`src/rtl/core_wb_arbiter_pkg.sv`:
```
// Shared types for the instruction/data Wishbone arbiter: FSM states, grant
// encoding and the all-ones read value used at reset and on watchdog abort.
package core_wb_arbiter_pkg;

    typedef enum logic [1:0] {
        ST_IDLE   = 2'd0,
        ST_START  = 2'd1,
        ST_ACTIVE = 2'd2,
        ST_DONE   = 2'd3
    } arb_state_t;

    typedef enum logic {
        GRANT_INSTR = 1'b0,
        GRANT_DATA  = 1'b1
    } grant_t;

    localparam logic [31:0] READ_DEFAULT = 32'hFFFF_FFFF;

    // On a tie the requester that was not served last wins.
    function automatic grant_t pick_grant(input logic instr_req, input logic data_req,
                                          input grant_t last_grant);
        if (instr_req && data_req)
            return (last_grant == GRANT_INSTR) ? GRANT_DATA : GRANT_INSTR;
        else if (data_req)
            return GRANT_DATA;
        else
            return GRANT_INSTR;
    endfunction

endpackage

```
`src/rtl/core_wb_arbiter_if.sv`:
```
// Requester-side and downstream-side signals of the arbiter. The master modport
// is the arbiter's view; slave is the view of the requesters plus memory side.
interface core_wb_arbiter_if #(
    parameter int unsigned ADDRESS_WIDTH = 28
);
    logic [ADDRESS_WIDTH-1:0] instrAddress;
    logic [3:0]               instrByteSelect;
    logic                     instrEnable;
    logic                     instrWriteEnable;
    logic [31:0]              instrDataWrite;
    logic [31:0]              instrDataRead;
    logic                     instrAck;
    logic                     instrError;

    logic [ADDRESS_WIDTH-1:0] dataAddress;
    logic [3:0]               dataByteSelect;
    logic                     dataEnable;
    logic                     dataWriteEnable;
    logic [31:0]              dataDataWrite;
    logic [31:0]              dataDataRead;
    logic                     dataAck;
    logic                     dataError;

    logic [ADDRESS_WIDTH-1:0] wbAddress;
    logic [3:0]               wbByteSelect;
    logic                     wbWriteEnable;
    logic [31:0]              wbDataWrite;
    logic                     wbEnable;
    logic [31:0]              wbDataRead;
    logic                     wbBusy;

    modport master (
        input  instrAddress, instrByteSelect, instrEnable, instrWriteEnable, instrDataWrite,
        output instrDataRead, instrAck, instrError,
        input  dataAddress, dataByteSelect, dataEnable, dataWriteEnable, dataDataWrite,
        output dataDataRead, dataAck, dataError,
        output wbAddress, wbByteSelect, wbWriteEnable, wbDataWrite, wbEnable,
        input  wbDataRead, wbBusy
    );

    modport slave (
        output instrAddress, instrByteSelect, instrEnable, instrWriteEnable, instrDataWrite,
        input  instrDataRead, instrAck, instrError,
        output dataAddress, dataByteSelect, dataEnable, dataWriteEnable, dataDataWrite,
        input  dataDataRead, dataAck, dataError,
        input  wbAddress, wbByteSelect, wbWriteEnable, wbDataWrite, wbEnable,
        output wbDataRead, wbBusy
    );

endinterface

```
`src/rtl/core_wb_arbiter_watchdog.sv`:
```
// 8-bit transaction watchdog: cleared at transaction start, counts while enabled,
// flags expiry when the count reaches TIMEOUT_CYCLES (0 disables it).
module core_wb_arbiter_watchdog #(
    parameter int unsigned TIMEOUT_CYCLES = 255
) (
    input  logic wb_clk_i,
    input  logic wb_rst_i,
    input  logic clear,
    input  logic enable,
    output logic expired
);

    localparam logic [7:0] LIMIT = 8'(TIMEOUT_CYCLES);

    logic [7:0] count_q;

    always_ff @(posedge wb_clk_i) begin
        if (wb_rst_i)
            count_q <= '0;
        else if (clear)
            count_q <= '0;
        else if (enable && (count_q != '1))
            count_q <= count_q + 8'd1;
    end

    assign expired = (LIMIT != '0) && (count_q == LIMIT);

endmodule

```
`src/rtl/core_wb_arbiter.sv`:
```
// Round-robin arbiter sharing one single-beat downstream Wishbone port between
// the instruction-fetch and data-memory requesters, with watchdog abort.
module core_wb_arbiter #(
    parameter int unsigned ADDRESS_WIDTH  = 28,
    parameter int unsigned TIMEOUT_CYCLES = 255
) (
    input  logic               wb_clk_i,
    input  logic               wb_rst_i,
    core_wb_arbiter_if.master  bus
);
    import core_wb_arbiter_pkg::*;

    arb_state_t               state_q, state_d;
    grant_t                   grant_q, last_grant_q;
    logic                     err_q, abort_q;
    logic                     complete, done_err, done_abort;
    logic                     req_any, granted_en, granted_we;
    logic                     wd_clear, wd_run, wd_expired;
    logic [31:0]              instr_rd_q, data_rd_q;
    logic [ADDRESS_WIDTH-1:0] addr_mux;

    assign req_any    = bus.instrEnable | bus.dataEnable;
    assign granted_en = (grant_q == GRANT_DATA) ? bus.dataEnable      : bus.instrEnable;
    assign granted_we = (grant_q == GRANT_DATA) ? bus.dataWriteEnable : bus.instrWriteEnable;

    assign wd_clear = (state_q == ST_IDLE) && req_any;
    assign wd_run   = (state_q == ST_START) || (state_q == ST_ACTIVE);

    core_wb_arbiter_watchdog #(
        .TIMEOUT_CYCLES(TIMEOUT_CYCLES)
    ) u_watchdog (
        .wb_clk_i (wb_clk_i),
        .wb_rst_i (wb_rst_i),
        .clear    (wd_clear),
        .enable   (wd_run),
        .expired  (wd_expired)
    );

    always_ff @(posedge wb_clk_i) begin
        if (wb_rst_i)
            state_q <= ST_IDLE;
        else
            state_q <= state_d;
    end

    // Requester withdrawal beats watchdog expiry, which beats normal completion.
    always_comb begin
        state_d    = state_q;
        complete   = 1'b0;
        done_err   = 1'b0;
        done_abort = 1'b0;
        unique case (state_q)
            ST_IDLE:
                if (req_any) state_d = ST_START;
            ST_START, ST_ACTIVE: begin
                if (!granted_en) begin
                    state_d    = ST_DONE;
                    done_abort = 1'b1;
                end else if (wd_expired) begin
                    state_d  = ST_DONE;
                    done_err = 1'b1;
                end else if ((state_q == ST_START) && bus.wbBusy) begin
                    state_d = ST_ACTIVE;
                end else if ((state_q == ST_ACTIVE) && !bus.wbBusy) begin
                    state_d  = ST_DONE;
                    complete = 1'b1;
                end
            end
            ST_DONE:
                state_d = ST_IDLE;
            default:
                state_d = ST_IDLE;
        endcase
    end

    always_comb begin
        bus.wbEnable   = 1'b0;
        bus.instrAck   = 1'b0;
        bus.dataAck    = 1'b0;
        bus.instrError = 1'b0;
        bus.dataError  = 1'b0;
        unique case (state_q)
            ST_START, ST_ACTIVE:
                bus.wbEnable = 1'b1;
            ST_DONE:
                if (!abort_q) begin
                    if (grant_q == GRANT_DATA) begin
                        bus.dataAck   = 1'b1;
                        bus.dataError = err_q;
                    end else begin
                        bus.instrAck   = 1'b1;
                        bus.instrError = err_q;
                    end
                end
            default: ;
        endcase
    end

    always_ff @(posedge wb_clk_i) begin
        if (wb_rst_i) begin
            grant_q      <= GRANT_INSTR;
            last_grant_q <= GRANT_INSTR;
            err_q        <= 1'b0;
            abort_q      <= 1'b0;
            instr_rd_q   <= READ_DEFAULT;
            data_rd_q    <= READ_DEFAULT;
        end else begin
            if ((state_q == ST_IDLE) && req_any)
                grant_q <= pick_grant(bus.instrEnable, bus.dataEnable, last_grant_q);
            if (state_q == ST_DONE)
                last_grant_q <= grant_q;
            if (complete || done_err || done_abort) begin
                err_q   <= done_err;
                abort_q <= done_abort;
            end
            if (done_err) begin
                if (grant_q == GRANT_DATA) data_rd_q  <= READ_DEFAULT;
                else                       instr_rd_q <= READ_DEFAULT;
            end else if (complete && !granted_we) begin
                if (grant_q == GRANT_DATA) data_rd_q  <= bus.wbDataRead;
                else                       instr_rd_q <= bus.wbDataRead;
            end
        end
    end

    assign bus.instrDataRead = instr_rd_q;
    assign bus.dataDataRead  = data_rd_q;

    assign addr_mux          = (grant_q == GRANT_DATA) ? bus.dataAddress     : bus.instrAddress;
    assign bus.wbAddress     = addr_mux;
    assign bus.wbByteSelect  = (grant_q == GRANT_DATA) ? bus.dataByteSelect  : bus.instrByteSelect;
    assign bus.wbWriteEnable = granted_we;
    assign bus.wbDataWrite   = (grant_q == GRANT_DATA) ? bus.dataDataWrite   : bus.instrDataWrite;

endmodule

```
`src/flat_wrapper.sv`:
```
// flat-port wrapper written by rule: the top's interface ports become plain ports
module core_wb_arbiter_flat import core_wb_arbiter_pkg::*;
#(
    parameter int unsigned ADDRESS_WIDTH  = 28,
    parameter int unsigned TIMEOUT_CYCLES = 255
)
  (wb_clk_i, wb_rst_i, bus_instrAddress, bus_instrByteSelect, bus_instrEnable, bus_instrWriteEnable, bus_instrDataWrite, bus_instrDataRead, bus_instrAck, bus_instrError, bus_dataAddress, bus_dataByteSelect, bus_dataEnable, bus_dataWriteEnable, bus_dataDataWrite, bus_dataDataRead, bus_dataAck, bus_dataError, bus_wbAddress, bus_wbByteSelect, bus_wbWriteEnable, bus_wbDataWrite, bus_wbEnable, bus_wbDataRead, bus_wbBusy);
  core_wb_arbiter_if #(.ADDRESS_WIDTH(ADDRESS_WIDTH)) bus_i ();
  input  logic wb_clk_i;
  input  logic wb_rst_i;
  input wire logic [$bits(bus_i.instrAddress)-1:0] bus_instrAddress;
  input wire logic [$bits(bus_i.instrByteSelect)-1:0] bus_instrByteSelect;
  input wire logic [$bits(bus_i.instrEnable)-1:0] bus_instrEnable;
  input wire logic [$bits(bus_i.instrWriteEnable)-1:0] bus_instrWriteEnable;
  input wire logic [$bits(bus_i.instrDataWrite)-1:0] bus_instrDataWrite;
  output wire logic [$bits(bus_i.instrDataRead)-1:0] bus_instrDataRead;
  output wire logic [$bits(bus_i.instrAck)-1:0] bus_instrAck;
  output wire logic [$bits(bus_i.instrError)-1:0] bus_instrError;
  input wire logic [$bits(bus_i.dataAddress)-1:0] bus_dataAddress;
  input wire logic [$bits(bus_i.dataByteSelect)-1:0] bus_dataByteSelect;
  input wire logic [$bits(bus_i.dataEnable)-1:0] bus_dataEnable;
  input wire logic [$bits(bus_i.dataWriteEnable)-1:0] bus_dataWriteEnable;
  input wire logic [$bits(bus_i.dataDataWrite)-1:0] bus_dataDataWrite;
  output wire logic [$bits(bus_i.dataDataRead)-1:0] bus_dataDataRead;
  output wire logic [$bits(bus_i.dataAck)-1:0] bus_dataAck;
  output wire logic [$bits(bus_i.dataError)-1:0] bus_dataError;
  output wire logic [$bits(bus_i.wbAddress)-1:0] bus_wbAddress;
  output wire logic [$bits(bus_i.wbByteSelect)-1:0] bus_wbByteSelect;
  output wire logic [$bits(bus_i.wbWriteEnable)-1:0] bus_wbWriteEnable;
  output wire logic [$bits(bus_i.wbDataWrite)-1:0] bus_wbDataWrite;
  output wire logic [$bits(bus_i.wbEnable)-1:0] bus_wbEnable;
  input wire logic [$bits(bus_i.wbDataRead)-1:0] bus_wbDataRead;
  input wire logic [$bits(bus_i.wbBusy)-1:0] bus_wbBusy;
  assign bus_i.instrAddress = bus_instrAddress;
  assign bus_i.instrByteSelect = bus_instrByteSelect;
  assign bus_i.instrEnable = bus_instrEnable;
  assign bus_i.instrWriteEnable = bus_instrWriteEnable;
  assign bus_i.instrDataWrite = bus_instrDataWrite;
  assign bus_instrDataRead = bus_i.instrDataRead;
  assign bus_instrAck = bus_i.instrAck;
  assign bus_instrError = bus_i.instrError;
  assign bus_i.dataAddress = bus_dataAddress;
  assign bus_i.dataByteSelect = bus_dataByteSelect;
  assign bus_i.dataEnable = bus_dataEnable;
  assign bus_i.dataWriteEnable = bus_dataWriteEnable;
  assign bus_i.dataDataWrite = bus_dataDataWrite;
  assign bus_dataDataRead = bus_i.dataDataRead;
  assign bus_dataAck = bus_i.dataAck;
  assign bus_dataError = bus_i.dataError;
  assign bus_wbAddress = bus_i.wbAddress;
  assign bus_wbByteSelect = bus_i.wbByteSelect;
  assign bus_wbWriteEnable = bus_i.wbWriteEnable;
  assign bus_wbDataWrite = bus_i.wbDataWrite;
  assign bus_wbEnable = bus_i.wbEnable;
  assign bus_i.wbDataRead = bus_wbDataRead;
  assign bus_i.wbBusy = bus_wbBusy;
  core_wb_arbiter #(.ADDRESS_WIDTH(ADDRESS_WIDTH), .TIMEOUT_CYCLES(TIMEOUT_CYCLES)) u_core (.wb_clk_i(wb_clk_i), .wb_rst_i(wb_rst_i), .bus(bus_i));
endmodule
```
`config.mk`:
```
export PLATFORM = asap7
export DESIGN_NAME = core_wb_arbiter_flat
export DESIGN_NICKNAME = d
export VERILOG_FILES = /design/src/rtl/core_wb_arbiter_pkg.sv /design/src/rtl/core_wb_arbiter_if.sv /design/src/rtl/core_wb_arbiter_watchdog.sv /design/src/rtl/core_wb_arbiter.sv /design/src/flat_wrapper.sv
export SDC_FILE = /design/constraint.sdc
export NUM_CORES = 1
export LEC_CHECK = 0
export ABC_AREA = 1
export BUFFER_PORTS_ARGS = -buffer_cell BUFx4_ASAP7_75t_R
export CORE_ASPECT_RATIO = 1.25
export CORE_MARGIN = 1.2
export CORE_UTILIZATION = 45
export CORNER = TC
export CTS_BUF_LIST = BUFx2_ASAP7_75t_R
export CTS_CLUSTER_DIAMETER = 8
export CTS_CLUSTER_SIZE = 24
export DETAILED_ROUTE_END_ITERATION = 10
export PLACE_DENSITY_LB_ADDON = 0.3
export SETUP_SLACK_MARGIN = 40.0
export SYNTH_ARGS = -nofsm -noshare
export SYNTH_HDL_FRONTEND = slang
export SYNTH_SLANG_ARGS = --single-unit
```
`constraint.sdc`:
```
# times in ps, capacitances in fF
create_clock -name wb_clk_i -period 303 [get_ports wb_clk_i]
set_input_delay 15.15 -clock wb_clk_i [delete_from_list [all_inputs] [get_ports wb_clk_i]]
set_output_delay 15.15 -clock wb_clk_i [all_outputs]
set_load 0.5 [all_outputs]
```
Word level (Yosys, flattened, before mapping). Cells that the tools add are included.

Register bits: 78.

Add/subtract/negate cells: 1. Eq/ne operators: 7. Muxes and demuxes: 45. Bitwise gates (word level): 2. Reduce and logical (&&, ||, !) cells: 18.

Operators with widths (number): $mux W32 (9); $mux W1 (28); $mux W28 (1); $mux W2 (5); $add A8 B1 Y8 const B (1); $eq A8 B8 Y1 const B (1); $ne A8 B8 Y1 const B (1); $logic_and A1 B1 Y1 (6); $pmux W2 S3 (1); $reduce_and A2 Y1 (3); $ne A5 B5 Y1 const B (1); $eq A2 B2 Y1 const B (2); $mux W4 (1); $reduce_or A2 Y1 (2); $logic_or A1 B1 Y1 (3); $eq A2 B1 Y1 const B (1); $logic_not A1 Y1 (2); $logic_not A2 Y1 (1); $ne A2 B1 Y1 const B (1); $reduce_bool A2 Y1 (1); $not A1 Y1 (1); $or A1 B1 Y1 (1).

Logic depth before layout (Yosys ltp). Gate-level depths: netlist of run 1.

Word-level depth: 10. Depth in mapped cells: 11. Gate-level depth less buffers: 8.

Cells and area by module. From an unflattened synthesis of run 1, not the netlist that was laid out.

Cell total of the unflattened synthesis: 673. Area total of the unflattened synthesis: 80.132 sq um.

Modules (own cells, without submodules): core_wb_arbiter (times used 1, cells each 621, area each 73.235 sq um, seq. area each 20.412 sq um); core_wb_arbiter_watchdog (times used 1, cells each 52, area each 6.896 sq um, seq. area each 2.333 sq um).

Least setup slack after synthesis of run 1. OpenSTA, ideal clock, no wires.

Path type: flip-flop to flip-flop. Start: register u_core.u_watchdog.count_q[4]. End: register u_core.data_rd_q[10] (netlist: u_core.bus.dataDataRead[10]). Library setup time: 20.5 ps. Arrival: 267.3 ps. Data required time: 282.5 ps. Path slack: 15.3 ps. Stages on the path, launching flop included: 11. Buffers on the path: 2. Clock period less this slack: 287.7 ps. Cell sequence: DFFHQNx1 -> NOR2x2 -> NAND2x1 -> NOR2x2 -> NOR2x1 -> NAND2x2 -> AND2x4 -> BUFx12f -> BUFx12f -> OAI21x1 -> NAND2x2.

Longest elaborated chain between the ends: 7. Elaborated cells on any way between the ends: 11. Those cells by class: eq/ne: 1; mux: 7; reduce/logical: 3.

RTL lines: start, declared (RTL line core_wb_arbiter_watchdog.sv:15) `logic [7:0] count_q;`; start signal, assigned (RTL line core_wb_arbiter_watchdog.sv:23) `count_q <= count_q + 8'd1;`; $eq A8 B8 Y1 * (RTL line core_wb_arbiter_watchdog.sv:26) `assign expired = (LIMIT != '0) && (count_q == LIMIT);`; $mux W1 (RTL line core_wb_arbiter.sv:59) `end else if (wd_expired) begin`; $mux W1 (RTL line core_wb_arbiter.sv:56) `if (!granted_en) begin`; $mux W1 (RTL line core_wb_arbiter.sv:52) `unique case (state_q)`; $logic_and A1 B1 Y1 (RTL line core_wb_arbiter.sv:119) `end else if (complete && !granted_we) begin`; $reduce_bool A2 Y1 (no line); $reduce_and A2 Y1 (no line); end signal, assigned (RTL line core_wb_arbiter.sv:120) `if (grant_q == GRANT_DATA) data_rd_q <= bus.wbDataRead;`; end, declared (RTL line core_wb_arbiter.sv:19) `logic [31:0] instr_rd_q, data_rd_q;`.

Mark *: on every way between the ends. The rest lies on a longest branch, timed or not. A chain may end at the register's enable or synchronous reset.

Worst setup path in the final report of run 1.
Start: register u_core.grant_q. End: output port bus_wbDataWrite[16].

Longest elaborated chain between the ends: 1.

RTL lines: start, declared (RTL line core_wb_arbiter.sv:14) `grant_t grant_q, last_grant_q;`; start signal, assigned (RTL line core_wb_arbiter.sv:109) `grant_q <= pick_grant(bus.instrEnable, bus.dataEnable, last_grant_q);`; $mux W32 (RTL line core_wb_arbiter.sv:133) `assign bus.wbDataWrite = (grant_q == GRANT_DATA) ? bus.dataDataWrite : bus.instrDataWrite;`; end, declared (RTL line flat_wrapper.sv:30) `output wire logic [$bits(bus_i.wbDataWrite)-1:0] bus_wbDataWrite;`.

No other way between the ends.

==> impl_summary.txt, run 1 <==
----------------------------------------------------
[STA]
  Number of failing hold endpoints at the final stage ... 0
  Timing-limited maximum frequency ... ~3200 MHz
  Final number of setup-violating endpoints ... 97
  Post-route minimum period ... around 320 ps
  Setup tns final ... -607 ps
  Worst-Margin Slew ... 168 ps
  Setup slack of the critical path after layout ... -13.8 ps
  Setup repair after global routing missed its margin ... true
  Maximum clock skew at final layout ... 7.23 ps
  Max-Slew Margin vs Limit ... between 40 and 50%
  Share of the clock period used by the worst path after layout ... 105%
  Max-slew violations ... 0

[Clock network]
  Root buffer selected by CTS ... BUFx2
  Total clock buffers created by CTS ... 9
  Clock transition at the registers of the reported paths ... 43 ps
  Latest clock arrival within the worst-skew pair ... between 60 and 70 ps
  Number of H-tree levels ... 3
  Clk buf depth ... 2
  CTS tree ... built
  Number of sinks handled by clock tree synthesis ... 78

[Synth]
  Proportion of synthesized chip area in sequential cells ... 28.9%
  Number of synthesis warnings ... 1
  Distinct cell type count after synthesis ... 29
  Combined area of all synthesized cells ... 78.7 µm²
  Average footprint of a synthesized cell ... 0.119 µm²
  Yosys reg bits ... 78
  Net count of the mapped netlist ... 829
  Gate count of the mapped netlist ... approximately 660

[Place]
  GPL Wtd Cong ... 0.581
  HPWL after DPL ... 1.75 mm
  Count of buffers inserted at the top-level ports ... 300
  Placed instance count ... 1,045
  DP Area ... about 110 µm²
  Post-Place Setup Slack ... 6.79 ps

[Final layout]
  Net count, final ... 1,188
  Final antenna diode count ... 0
  Filler instances ... 904
  Layout overhead on the synthesized area ... 56.3%
  Post-route cell area ... 123 µm²
  Number of non-filler instances in the completed layout ... 1,134
  Proportion of layout cells with a drive suffix above 1 ... 54.5%

[Worst setup path]
  CP max stage cell ... DFFHQNx3
  Crit Path Max Fanout ... 43
  Class of the most critical setup path ... reg2out
  Critical path required time ... roughly 290 ps
  CP Cell Sequence ... BUFx6f -> INVx8 -> BUFx16f -> AO21x1 -> BUFx4
  Max stage delay on crit path ... 76 ps
  Number of buffers and inverters on the critical path ... 4
  Nature of the critical path endpoint ... output port
  Worst endpoint data arrival time ... roughly 300 ps
  Family of cells with the greatest summed delay on the critical path ... buffers and inverters
  Type of element launching the critical path ... register

[Status]
  Violated checks ... negative setup slack
  Result of the run ... complete, but fails checks

[Routing]
  Post-DR wirelength/cell ... 2.07 µm
  Vias ... 6,983
  Via count normalized by instance count ... 6.16
  Total iterations of the first detailed-routing run ... 3
  Number of antenna-violating nets in the routed design ... 0
  First-iteration detailed-routing DRC count ... 93
  Routed wire length ... 2.35 mm
  Post-route DRC violation count ... 0

[Floorplan]
  Boundary Pins ... 301
  Die Area ... approximately 240 µm²
  Chip Width ... 14.2 µm
  Die boundary height ... 17.2 µm
  Area of the placeable core ... 172 µm²
  Core Rows ... 54
  Starting density of the core ... 45.9%

[Power and ir drop]
  Power per cell area ... around 10,000 nW/µm²
  IR drop worst, VDD ... about 4300 µV
  LEAKAGE ... 140 nW

[Global route]
  Aggregate global routing overflow ... 0
  Maximum number of pins on one net before global-route repair ... 69
  Global router's overall resource usage ... 11.6%
  Vias in the first global route ... roughly 6,700
  First-pass GRT wire length ... 3.55 mm

[Flow run]
  Max-capacitance violation count ... 0

[Hold path]
  Worst hold path class ... in2reg

----------------------------------------------------
-- kinds of logic after synthesis --
logic type,Yosys count,share of synthesized area (%)
AO/OA/AOI/OAI,210,28.7
buffers and inverters,163,13.4
AND/OR/NAND/NOR,210,28.8
XOR/XNOR,1,0.204
flip-flops,78,28.9
-- cell usage after synthesis (all sizes together) --
cell    number  area, µm²
OAI21       64       7.46
NOR2         9      0.904
AOI211       1      0.175
INV        116       5.15
XNOR2        1      0.160
OR3          3      0.262
AND2        68       6.01
NAND3        3      0.612
OAI22        1      0.146
OR4          1      0.102
AND3         8      0.700
AOI21       71       8.28
DFFHQN      78       22.7
AO32         1      0.117
NOR3         1      0.160
AOI221       1      0.204
BUF         47       5.38
OA21         2      0.204
AO21        69       6.04
NAND2      117       13.9
-- power breakdown --
group	total [mW]	internal, mW	switching [mW]
clock	0.154	0.0412	0.113
combinational	0.747	0.422	0.325
sequential	0.344	0.333	0.0106
-- layer usage --
metal,GRT usage [%],vias to the layer above,wire (µm)
M4,4.67,220,279
M2,23.3,3505,764
M6,0,0,0
M3,22.8,481,1090
M7,0,-,0
M1,-,2777,-
M5,6.35,0,211
-- flip-flops by register name (all words and copies together), names as in the netlist --
register / count
u_core.grant_q: 1
u_core.bus.instrDataRead: 32
u_core.err_q: 1
u_core.abort_q: 1
u_core.u_watchdog.count_q: 8
u_core.last_grant_q: 1
u_core.bus.dataDataRead: 32
u_core.state_q: 2
-- cell usage in the layout (no fill, tap or decap), drive strengths merged, types with 2 or more instances in the layout --
| cell | Yosys | final |
|---|---|---|
| NAND3 | 3 | 3 |
| OA21 | 2 | 2 |
| NAND2 | 117 | 117 |
| BUF | 47 | 405 |
| AND2 | 68 | 68 |
| DFFHQN | 78 | 78 |
| AND3 | 8 | 8 |
| AO21 | 69 | 69 |
| NOR2 | 9 | 9 |
| OAI21 | 64 | 64 |
| OR3 | 3 | 3 |
| AOI21 | 71 | 71 |
| INV | 116 | 122 |
-- path summary, 6_finish.rpt --
check / cells after the start / to / start / slack (ps)
setup / recovery: 5 / bus_wbDataWrite[16] / u_core.grant_q / -14
hold / removal: 4 / u_core.u_watchdog.count_q[5] / wb_rst_i / 5
hold reg to reg: 1 / u_core.last_grant_q / u_core.last_grant_q / 51
setup reg to reg: 11 / u_core.bus.instrDataRead[24] / u_core.grant_q / -10
-- repair_timing --
action                                 CTS  global route
pin swaps                               54            21
endpoints found under the hold margin   68             0
resized for setup                       86            44
hold buffers                            36             0
setup buffers                           17             5
setup endpoints to repair              136           138
gates cloned                            14             1
-- final cells by class --
class,count,area (µm²),area share [%]
clock inverter,6,0.452,0.367
timing repair buffer,395,44.1,35.8
multi-input combinational,421,46.6,37.9
sequential,78,22.8,18.5
inverter,116,5.25,4.27
tap,108,3.15,2.56
clock buffer,10,0.729,0.593
-- worst reg2reg max path, stage by stage (launching register included) --
cell      delay [ps]
DFFHQNx3          83
BUFx6f            29
INVx8             14
NAND2x2           12
NAND2x2           16
NOR3x1            21
NAND2x2           21
AND2x6            33
BUFx6f            24
BUFx12f           18
OAI21x1           15
NAND2x2           13
-- stage by stage --
stage	power (mW)	hold slack [ps]	utilization, %
finish	1.24	5.28	71.7
floorplan	0.754	25.6	-
CTS	1.23	2.47	70.6
global placement	0.976	50.4	64.0
detailed placement	0.978	50.3	64.0
global route	1.29	0.329	71.7
Note: power is estimated with default switching activity, not from simulation.
==> run 2, diff against run 1 <==
Settings changed: SYNTH_HIERARCHICAL set to 1, SYNTH_MINIMUM_KEEP_SIZE set to 0.
==> run 2 against run 1 <==
Compared with the run above: the run still ends with negative setup slack unresolved; sequential share of layout area decreased by 0.79 points; sequential power decreased by 4%; largest cell class unchanged; routed wire length increased by 7.6%; die area increased by 1.5%; worst setup slack improved by 14 ps; critical path type is now reg2reg; sequential cell count unchanged; register-to-register slack improved by 10 ps; utilization increased by 2.5 points; largest power group unchanged; non-clock buffer count increased by 18.
==> impl_summary.txt, run 2 <==
----------------------------------------------------
[Status]
  Result of the run ... complete, but fails checks (unchanged)
  Violated checks ... negative setup slack (unchanged)

[Synth]
  Yosys reg bits ... 78 (unchanged)
  Top cells by area in the synthesized netlist ... DFFHQNx1, NAND2x2, AOI21x1 (unchanged)
  Proportion of register bits with asynchronous set or reset after synthesis ... 0% (unchanged)
  Most frequently used cell type in the post-synthesis netlist ... INVx1 (unchanged)
  Combined area of all synthesized cells ... 80.1 µm² (was 78.7 µm²)
  Area share of the leading cell type in the synthesized netlist ... 28.4% (was 28.9%)
  Most frequent cells after synthesis ... INVx1, DFFHQNx1, AOI21x1, OAI21x1, AND2x2 (was INVx1, DFFHQNx1, AOI21x1, AO21x1, AND2x2)
  Most used flip-flop cell after synthesis ... DFFHQNx1 (unchanged)
  Average footprint of a synthesized cell ... 0.119 µm² (about the same)
  Gate count of the mapped netlist ... 673 (was 662)
  Proportion of synthesized chip area in sequential cells ... 28.4% (was 28.9%)
  Number of synthesis warnings ... 34 (was 1)
  Library cell with the largest summed area after synthesis ... DFFHQNx1 (unchanged)
  Distinct cell type count after synthesis ... 27 (was 29)
  Net count of the mapped netlist ... 840 (was 829)

[Floorplan]
  Chip Width ... 14.3 µm (was 14.2 µm)
  Area of the placeable core ... 173 µm² (was 172 µm²)
  Starting density of the core ... 46.3% (was 45.9%)
  Die Area ... 248 µm² (was 245 µm²)
  Boundary Pins ... 301 (unchanged)
  Die boundary height ... 17.3 µm (was 17.2 µm)
  Core Rows ... 54 (unchanged)

[Clock network]
  Root buffer selected by CTS ... BUFx2 (unchanged)
  CTS tree ... built (unchanged)
  Total clock buffers created by CTS ... 9 (unchanged)
  Clk buf depth ... 2 (unchanged)
  Number of sinks handled by clock tree synthesis ... 78 (unchanged)
  Clock transition at the registers of the reported paths ... 44 ps (was 43 ps)
  Latest clock arrival within the worst-skew pair ... 67 ps (was 69 ps)
  Number of H-tree levels ... 3 (unchanged)

[Worst setup path]
  Family of cells with the greatest summed delay on the critical path ... simple AND/OR/NAND/NOR gates (was buffers and inverters)
  Levels on crit path ... 9 (was 5)
  Class of the most critical setup path ... reg2reg (was reg2out)
  Type of element launching the critical path ... register (unchanged)
  Crit Path Max Fanout ... 8 (was 43)
  Critical path required time ... 359 ps (was 288 ps)
  CP max stage cell ... DFFHQNx3 (unchanged)
  Critical path's most frequent cell ... NAND2x2
  CP Cell Sequence ... BUFx6f -> BUFx3 -> NAND2x2 -> AND2x4 -> OR2x6 -> AND2x6 -> BUFx12f -> OAI21x1 -> NAND2x2 (was BUFx6f -> INVx8 -> BUFx16f -> AO21x1 -> BUFx4)
  Number of cells traversed by the worst register-to-register path ... 9 (was 11)
  Number of buffers and inverters on the critical path ... 3 (was 4)
  Max stage delay on crit path ... 80 ps (was 76 ps)
  Worst endpoint data arrival time ... 359 ps (was 302 ps)
  Nature of the critical path endpoint ... register (was output port)

[Place]
  Count of buffers inserted at the top-level ports ... 300 (unchanged)
  GPL Wtd Cong ... 0.573 (was 0.581)
  HPWL after DPL ... 1.74 mm (was 1.75 mm)
  Placed instance count ... 1,058 (was 1,045)
  Post-Place Setup Slack ... 11.1 ps (was 6.79 ps)

[Routing]
  Vias ... 7,131 (was 6,983)
  Post-route DRC violation count ... 0 (unchanged)
  Number of antenna-violating nets in the routed design ... 0 (unchanged)
  First-iteration detailed-routing DRC count ... 77 (was 93)
  Via count normalized by instance count ... 6.13 (was 6.16)
  Total iterations of the first detailed-routing run ... 4 (was 3)
  Routed wire length ... 2.53 mm (was 2.35 mm)
  Post-DR wirelength/cell ... 2.17 µm (was 2.07 µm)

[STA]
  Setup repair after global routing missed its margin ... true (unchanged)
  Timing-limited maximum frequency ... 3300 MHz (was 3160 MHz)
  Post-route minimum period ... 303 ps (was 317 ps)
  Worst-Margin Slew ... 100 ps (was 168 ps)
  Final worst hold slack ... 5.15 ps (was 5.28 ps)
  Max-slew violations ... 0 (unchanged)
  Share of the clock period used by the worst path after layout ... 100% (was 105%)
  Max-Slew Margin vs Limit ... 68.7% (was 47.4%)
  Setup slack of the critical path after layout ... -0.201 ps (was -13.8 ps)
  Number of failing hold endpoints at the final stage ... 0 (unchanged)
  Final number of setup-violating endpoints ... 1 (was 97)
  Maximum clock skew at final layout ... 5.56 ps (was 7.23 ps)

[Final layout]
  Net count, final ... 1,218 (was 1,188)
  Number of non-filler instances in the completed layout ... 1,164 (was 1,134)
  Utilization after layout ... 74.2% (was 71.7%)
  Proportion of layout cells with a drive suffix above 1 ... 58.3% (was 54.5%)
  Final antenna diode count ... 0 (unchanged)
  Layout overhead on the synthesized area ... 60.3% (was 56.3%)
  Most common library cell in the layout ignoring fill and taps ... BUFx4 (unchanged)
  Most frequent cells in the layout ... BUFx4, INVx1, NAND2x2 (was BUFx4, INVx1, DFFHQNx1)

[Global route]
  Global router's overall resource usage ... 11.8% (was 11.6%)
  Maximum number of pins on one net before global-route repair ... 47 (was 69)
  Aggregate global routing overflow ... 0 (unchanged)
  First-pass GRT wire length ... 3.65 mm (was 3.55 mm)
  Vias in the first global route ... 6,566 (was 6,690)

[Flow run]
  Max-capacitance violation count ... 0 (unchanged)

[Power and ir drop]
  Power per cell area ... 7790 nW/µm² (was 10,100 nW/µm²)
  LEAKAGE ... 147 nW (was 140 nW)
  IR drop worst, VDD ... 2400 µV (was 4280 µV)

[Hold path]
  Cells on Worst Hold Path ... 6 (was 4)
  Worst hold path class ... in2reg (unchanged)

----------------------------------------------------
## run 2: cell count changes in the layout (fill, tap and decap cells not counted), moves of 5 or more
cell,delta
AND2x2,+8
AND2x4,-5
BUFx2,+13
BUFx4,+14
BUFx4f,-12
NAND2x1,-32
NAND2x2,+28
NOR2x1,+7
OAI21x1,+6
## run 2: metrics by stage
| stage | cell area, µm² | setup TNS (ps) | power [mW] |
|---|---|---|---|
| after detailed placement | 111 | 0 | 0.752 |
| after floorplan | 80.1 | -332 | 0.592 |
| after global routing | 128 | -243 | 1.03 |
| after CTS | 122 | 0 | 0.980 |
| final | 128 | -0.201 | 1.00 |
| after global placement | 111 | 0 | 0.751 |
## run 2: worst paths after layout
check                            from                           to  slack [ps]
hold / removal      bus_wbDataRead[3]   u_core/bus.dataDataRead[3]           5
hold reg to reg   u_core/last_grant_q          u_core/last_grant_q          53
setup / recovery       u_core/grant_q  u_core/bus.dataDataRead[15]        -0.2
setup reg to reg       u_core/grant_q  u_core/bus.dataDataRead[15]        -0.2
## run 2: power by group
| part | switching, mW | internal, mW | leakage (nW) |
|---|---|---|---|
| logic | 0.212 | 0.303 | 129 |
| clock network | 0.114 | 0.0417 | 1.22 |
| registers | 0.00859 | 0.321 | 16.8 |
## run 2: timing repair
action,4_1_cts,5_1_grt
setup endpoints to repair,134,139
gates cloned,12,9
gates resized for setup,57,86
pin swaps,5,15
hold endpoints to repair,67,16
setup buffers,14,5
hold buffers,37,13
## run 2: logic make-up after synthesis
family                 Yosys count  synth area share (%)
flip-flops                      78                  28.4
buffers and inverters          162                  13.3
XOR/XNOR                         3                 0.619
AND/OR/NAND/NOR                214                  28.8
AO/OA/AOI/OAI                  216                  28.9
## run 2: worst register-to-register path, stage by stage (launching register included)
cell	delay, ps
DFFHQNx3	80
BUFx6f	29
BUFx3	23
NAND2x2	14
AND2x4	21
OR2x6	27
AND2x6	37
BUFx12f	29
OAI21x1	17
NAND2x2	15
## run 2: cell type report
type / count / area, µm²
fill: 848 / 44.7
tap: 108 / 3.15
multi-input combinational: 434 / 49.4
clock buffer: 10 / 0.729
timing repair buffer: 413 / 46.7
inverter: 115 / 5.16
sequential: 78 / 22.8
clock inverter: 6 / 0.481
## run 2: routing by layer
| metal | global-route usage [%] | vias to the layer above | routed length [µm] |
|---|---|---|---|
| M6 | 0 | 4 | 0 |
| M2 | 23.7 | 3625 | 869 |
| M4 | 5.47 | 183 | 266 |
| M1 | - | 2841 | - |
| M5 | 5.00 | 4 | 178 |
| M3 | 23.5 | 474 | 1210 |
| M7 | 0 | - | 0 |
==> run 3, diff against run 2 <==
Settings changed: CORE_ASPECT_RATIO 1.25 to 1.2.
==> run 3 against run 2 <==
Compared with the run above: the flow still finishes with violations (negative setup slack); worst setup slack worse by 0.98 ps; sequential power hardly changed; clock power hardly changed; clock skew is 0.26 ps lower; critical path depth is 1 lower; fmax is 0.32% lower; critical path type unchanged.
==> impl_summary.txt, run 3 (synthesis results as in run 2) <==
----------------------------------------------------
[Power and ir drop]
  IR drop worst, VDD ... 2620 µV (was 2400 µV)
  Final total power ... 0.980 mW (was 1.00 mW)
  Power per cell area ... 7930 nW/µm² (was 7790 nW/µm²)
  Share of power burned in combinational logic ... 50.6% (was 51.5%)
  Reg power frac ... 33.7% (was 33.0%)
  Internal power ... 0.655 mW (was 0.666 mW)
  Switching power ... 0.325 mW (was 0.334 mW)
  Portion of total power attributed to the clock network ... 15.7% (was 15.6%)
  LEAKAGE ... 134 nW (was 147 nW)
  Sw Share ... 33.2% (was 33.4%)

[Status]
  Result of the run ... complete, but fails checks (unchanged)
  Violated checks ... negative setup slack (unchanged)

[Worst setup path]
  Class of the most critical setup path ... reg2reg (unchanged)
  Max stage delay on crit path ... 89 ps (was 80 ps)
  CP Cell Sequence ... INVx4 -> NAND2x1 -> AND2x2 -> OR2x6 -> BUFx12f -> NAND2x2 -> AOI21x1 -> NAND2x2 (was BUFx6f -> BUFx3 -> NAND2x2 -> AND2x4 -> OR2x6 -> AND2x6 -> BUFx12f -> OAI21x1 -> NAND2x2)
  Type of element launching the critical path ... register (unchanged)
  Crit Path Max Fanout ... 33 (was 8)
  CP max stage cell ... DFFHQNx3 (unchanged)
  Worst endpoint data arrival time ... 358 ps (was 359 ps)
  Nature of the critical path endpoint ... register (unchanged)
  Critical path's most frequent cell ... NAND2x2 (unchanged)
  Critical path required time ... 357 ps (was 359 ps)

[STA]
  Max-Slew Margin vs Limit ... 44.0% (was 68.7%)
  Setup repair after global routing missed its margin ... true (unchanged)
  Final number of setup-violating endpoints ... 6 (was 1)
  Max-slew violations ... 0 (unchanged)
  Post-route minimum period ... 304 ps (was 303 ps)
  Setup slack of the critical path after layout ... -1.18 ps (was -0.201 ps)
  Maximum clock skew at final layout ... 5.30 ps (was 5.56 ps)
  Final worst hold slack ... 5.74 ps (was 5.15 ps)
  Worst-Margin Slew ... 179 ps (was 100 ps)
  Setup tns final ... -5.77 ps (was -0.201 ps)
  Timing-limited maximum frequency ... 3290 MHz (was 3300 MHz)
  Share of the clock period used by the worst path after layout ... 100% (about the same)
  Number of failing hold endpoints at the final stage ... 0 (unchanged)

[Clock network]
  Root buffer selected by CTS ... BUFx2 (unchanged)
  Total clock buffers created by CTS ... 9 (unchanged)
  Number of sinks handled by clock tree synthesis ... 78 (unchanged)
  Number of H-tree levels ... 3 (unchanged)
  Clock transition at the registers of the reported paths ... 38 ps (was 44 ps)
  CTS tree ... built (unchanged)
  Latest clock arrival within the worst-skew pair ... 67 ps (about the same)
  Clk buf depth ... 2 (unchanged)

[Routing]
  First-iteration detailed-routing DRC count ... 98 (was 77)
  Number of antenna-violating nets in the routed design ... 0 (unchanged)
  Routed wire length ... 2.31 mm (was 2.53 mm)
  Vias ... 6,884 (was 7,131)
  Via count normalized by instance count ... 6.03 (was 6.13)
  Total iterations of the first detailed-routing run ... 2 (was 4)
  Post-DR wirelength/cell ... 2.03 µm (was 2.17 µm)
  Post-route DRC violation count ... 0 (unchanged)

[Final layout]
  Net count, final ... 1,197 (was 1,218)
  Filler instances ... 850 (was 848)
  Utilization after layout ... 71.4% (was 74.2%)
  Number of non-filler instances in the completed layout ... 1,141 (was 1,164)
  Final antenna diode count ... 0 (unchanged)
  Layout overhead on the synthesized area ... 54.3% (was 60.3%)
  Post-route cell area ... 124 µm² (was 128 µm²)
  Most common library cell in the layout ignoring fill and taps ... BUFx4 (unchanged)
  Most frequent cells in the layout ... BUFx4, INVx1, NAND2x2 (unchanged)
  Proportion of layout cells with a drive suffix above 1 ... 56.7% (was 58.3%)

[Floorplan]
  Starting density of the core ... 46.3% (about the same)
  Core Rows ... 53 (was 54)
  Boundary Pins ... 301 (unchanged)
  Area of the placeable core ... 173 µm² (about the same)
  Die Area ... 248 µm² (about the same)
  Chip Width ... 14.6 µm (was 14.3 µm)
  Die boundary height ... 17.0 µm (was 17.3 µm)

[Place]
  HPWL after DPL ... 1.72 mm (was 1.74 mm)
  Count of buffers inserted at the top-level ports ... 300 (unchanged)
  Post-Place Setup Slack ... 5.82 ps (was 11.1 ps)
  DP Area ... 111 µm² (about the same)
  Placed instance count ... 1,057 (was 1,058)
  GPL Wtd Cong ... 0.578 (was 0.573)

[Global route]
  First-pass GRT wire length ... 3.44 mm (was 3.65 mm)
  Global router's overall resource usage ... 11.0% (was 11.8%)
  Maximum number of pins on one net before global-route repair ... 39 (was 47)
  Aggregate global routing overflow ... 0 (unchanged)
  Vias in the first global route ... 6,605 (was 6,566)

[Flow run]
  Max-capacitance violation count ... 0 (unchanged)

[Hold path]
  Worst hold path class ... in2reg (unchanged)

----------------------------------------------------
[run 3: cell type report]
cell class                      instances  area, µm²  share of cell area, %
Clock buffer                           10      0.729                  0.590
Clock inverter                          6      0.467                  0.377
Inverter                              115       5.12                   4.14
Multi-Input combinational cell        433       49.3                   39.9
Sequential cell                        78       22.8                   18.4
Tap cell                              106       3.09                   2.50
Timing Repair Buffer                  393       42.2                   34.1
[run 3: repair_timing]
item / in CTS / in global routing
gates cloned: 7 / 3
endpoints found under the hold margin: 71 / 5
resized for setup: 41 / 72
pin swaps: 1 / 10
setup buffers: 6 / 11
endpoints found under the setup margin: 133 / 139
hold buffers: 38 / 3
[run 3: power by group through the flow]
| stage | Combinational (mW) | Clock, mW | Sequential, mW |
|---|---|---|---|
| after floorplan | 0.249 | 0 | 0.342 |
| after global placement | 0.405 | 0 | 0.345 |
| after detailed placement | 0.406 | 0 | 0.345 |
| after CTS | 0.456 | 0.156 | 0.331 |
| after global routing | 0.517 | 0.167 | 0.331 |
| final | 0.496 | 0.154 | 0.330 |
[run 3: layer usage]
metal	GRT usage, %	up-vias	wire (µm)
M1	-	2799	-
M2	22.4	3482	799
M3	21.4	430	1060
M4	5.73	173	273
M5	4.39	0	181
M6	0	0	0
M7	0	-	0
[run 3: path summary, 6_finish.rpt]
| kind | from | to | slack, ps | cells past startpoint |
|---|---|---|---|---|
| max | u_core/grant_q | u_core/bus.dataDataRead[13] | -1 | 8 |
| min reg2reg | u_core/last_grant_q | u_core/last_grant_q | 53 | 1 |
| max reg2reg | u_core/grant_q | u_core/bus.dataDataRead[13] | -1 | 8 |
| min | bus_dataEnable | u_core/grant_q | 6 | 5 |
[run 3: critical path: cells and delay by family, from the launching register on]
family	cells	cell delay, ps
buffers and inverters	2	53
DFF	1	89
and+or+nand+nor	5	112
AOI/OAI and AO/OA	1	19
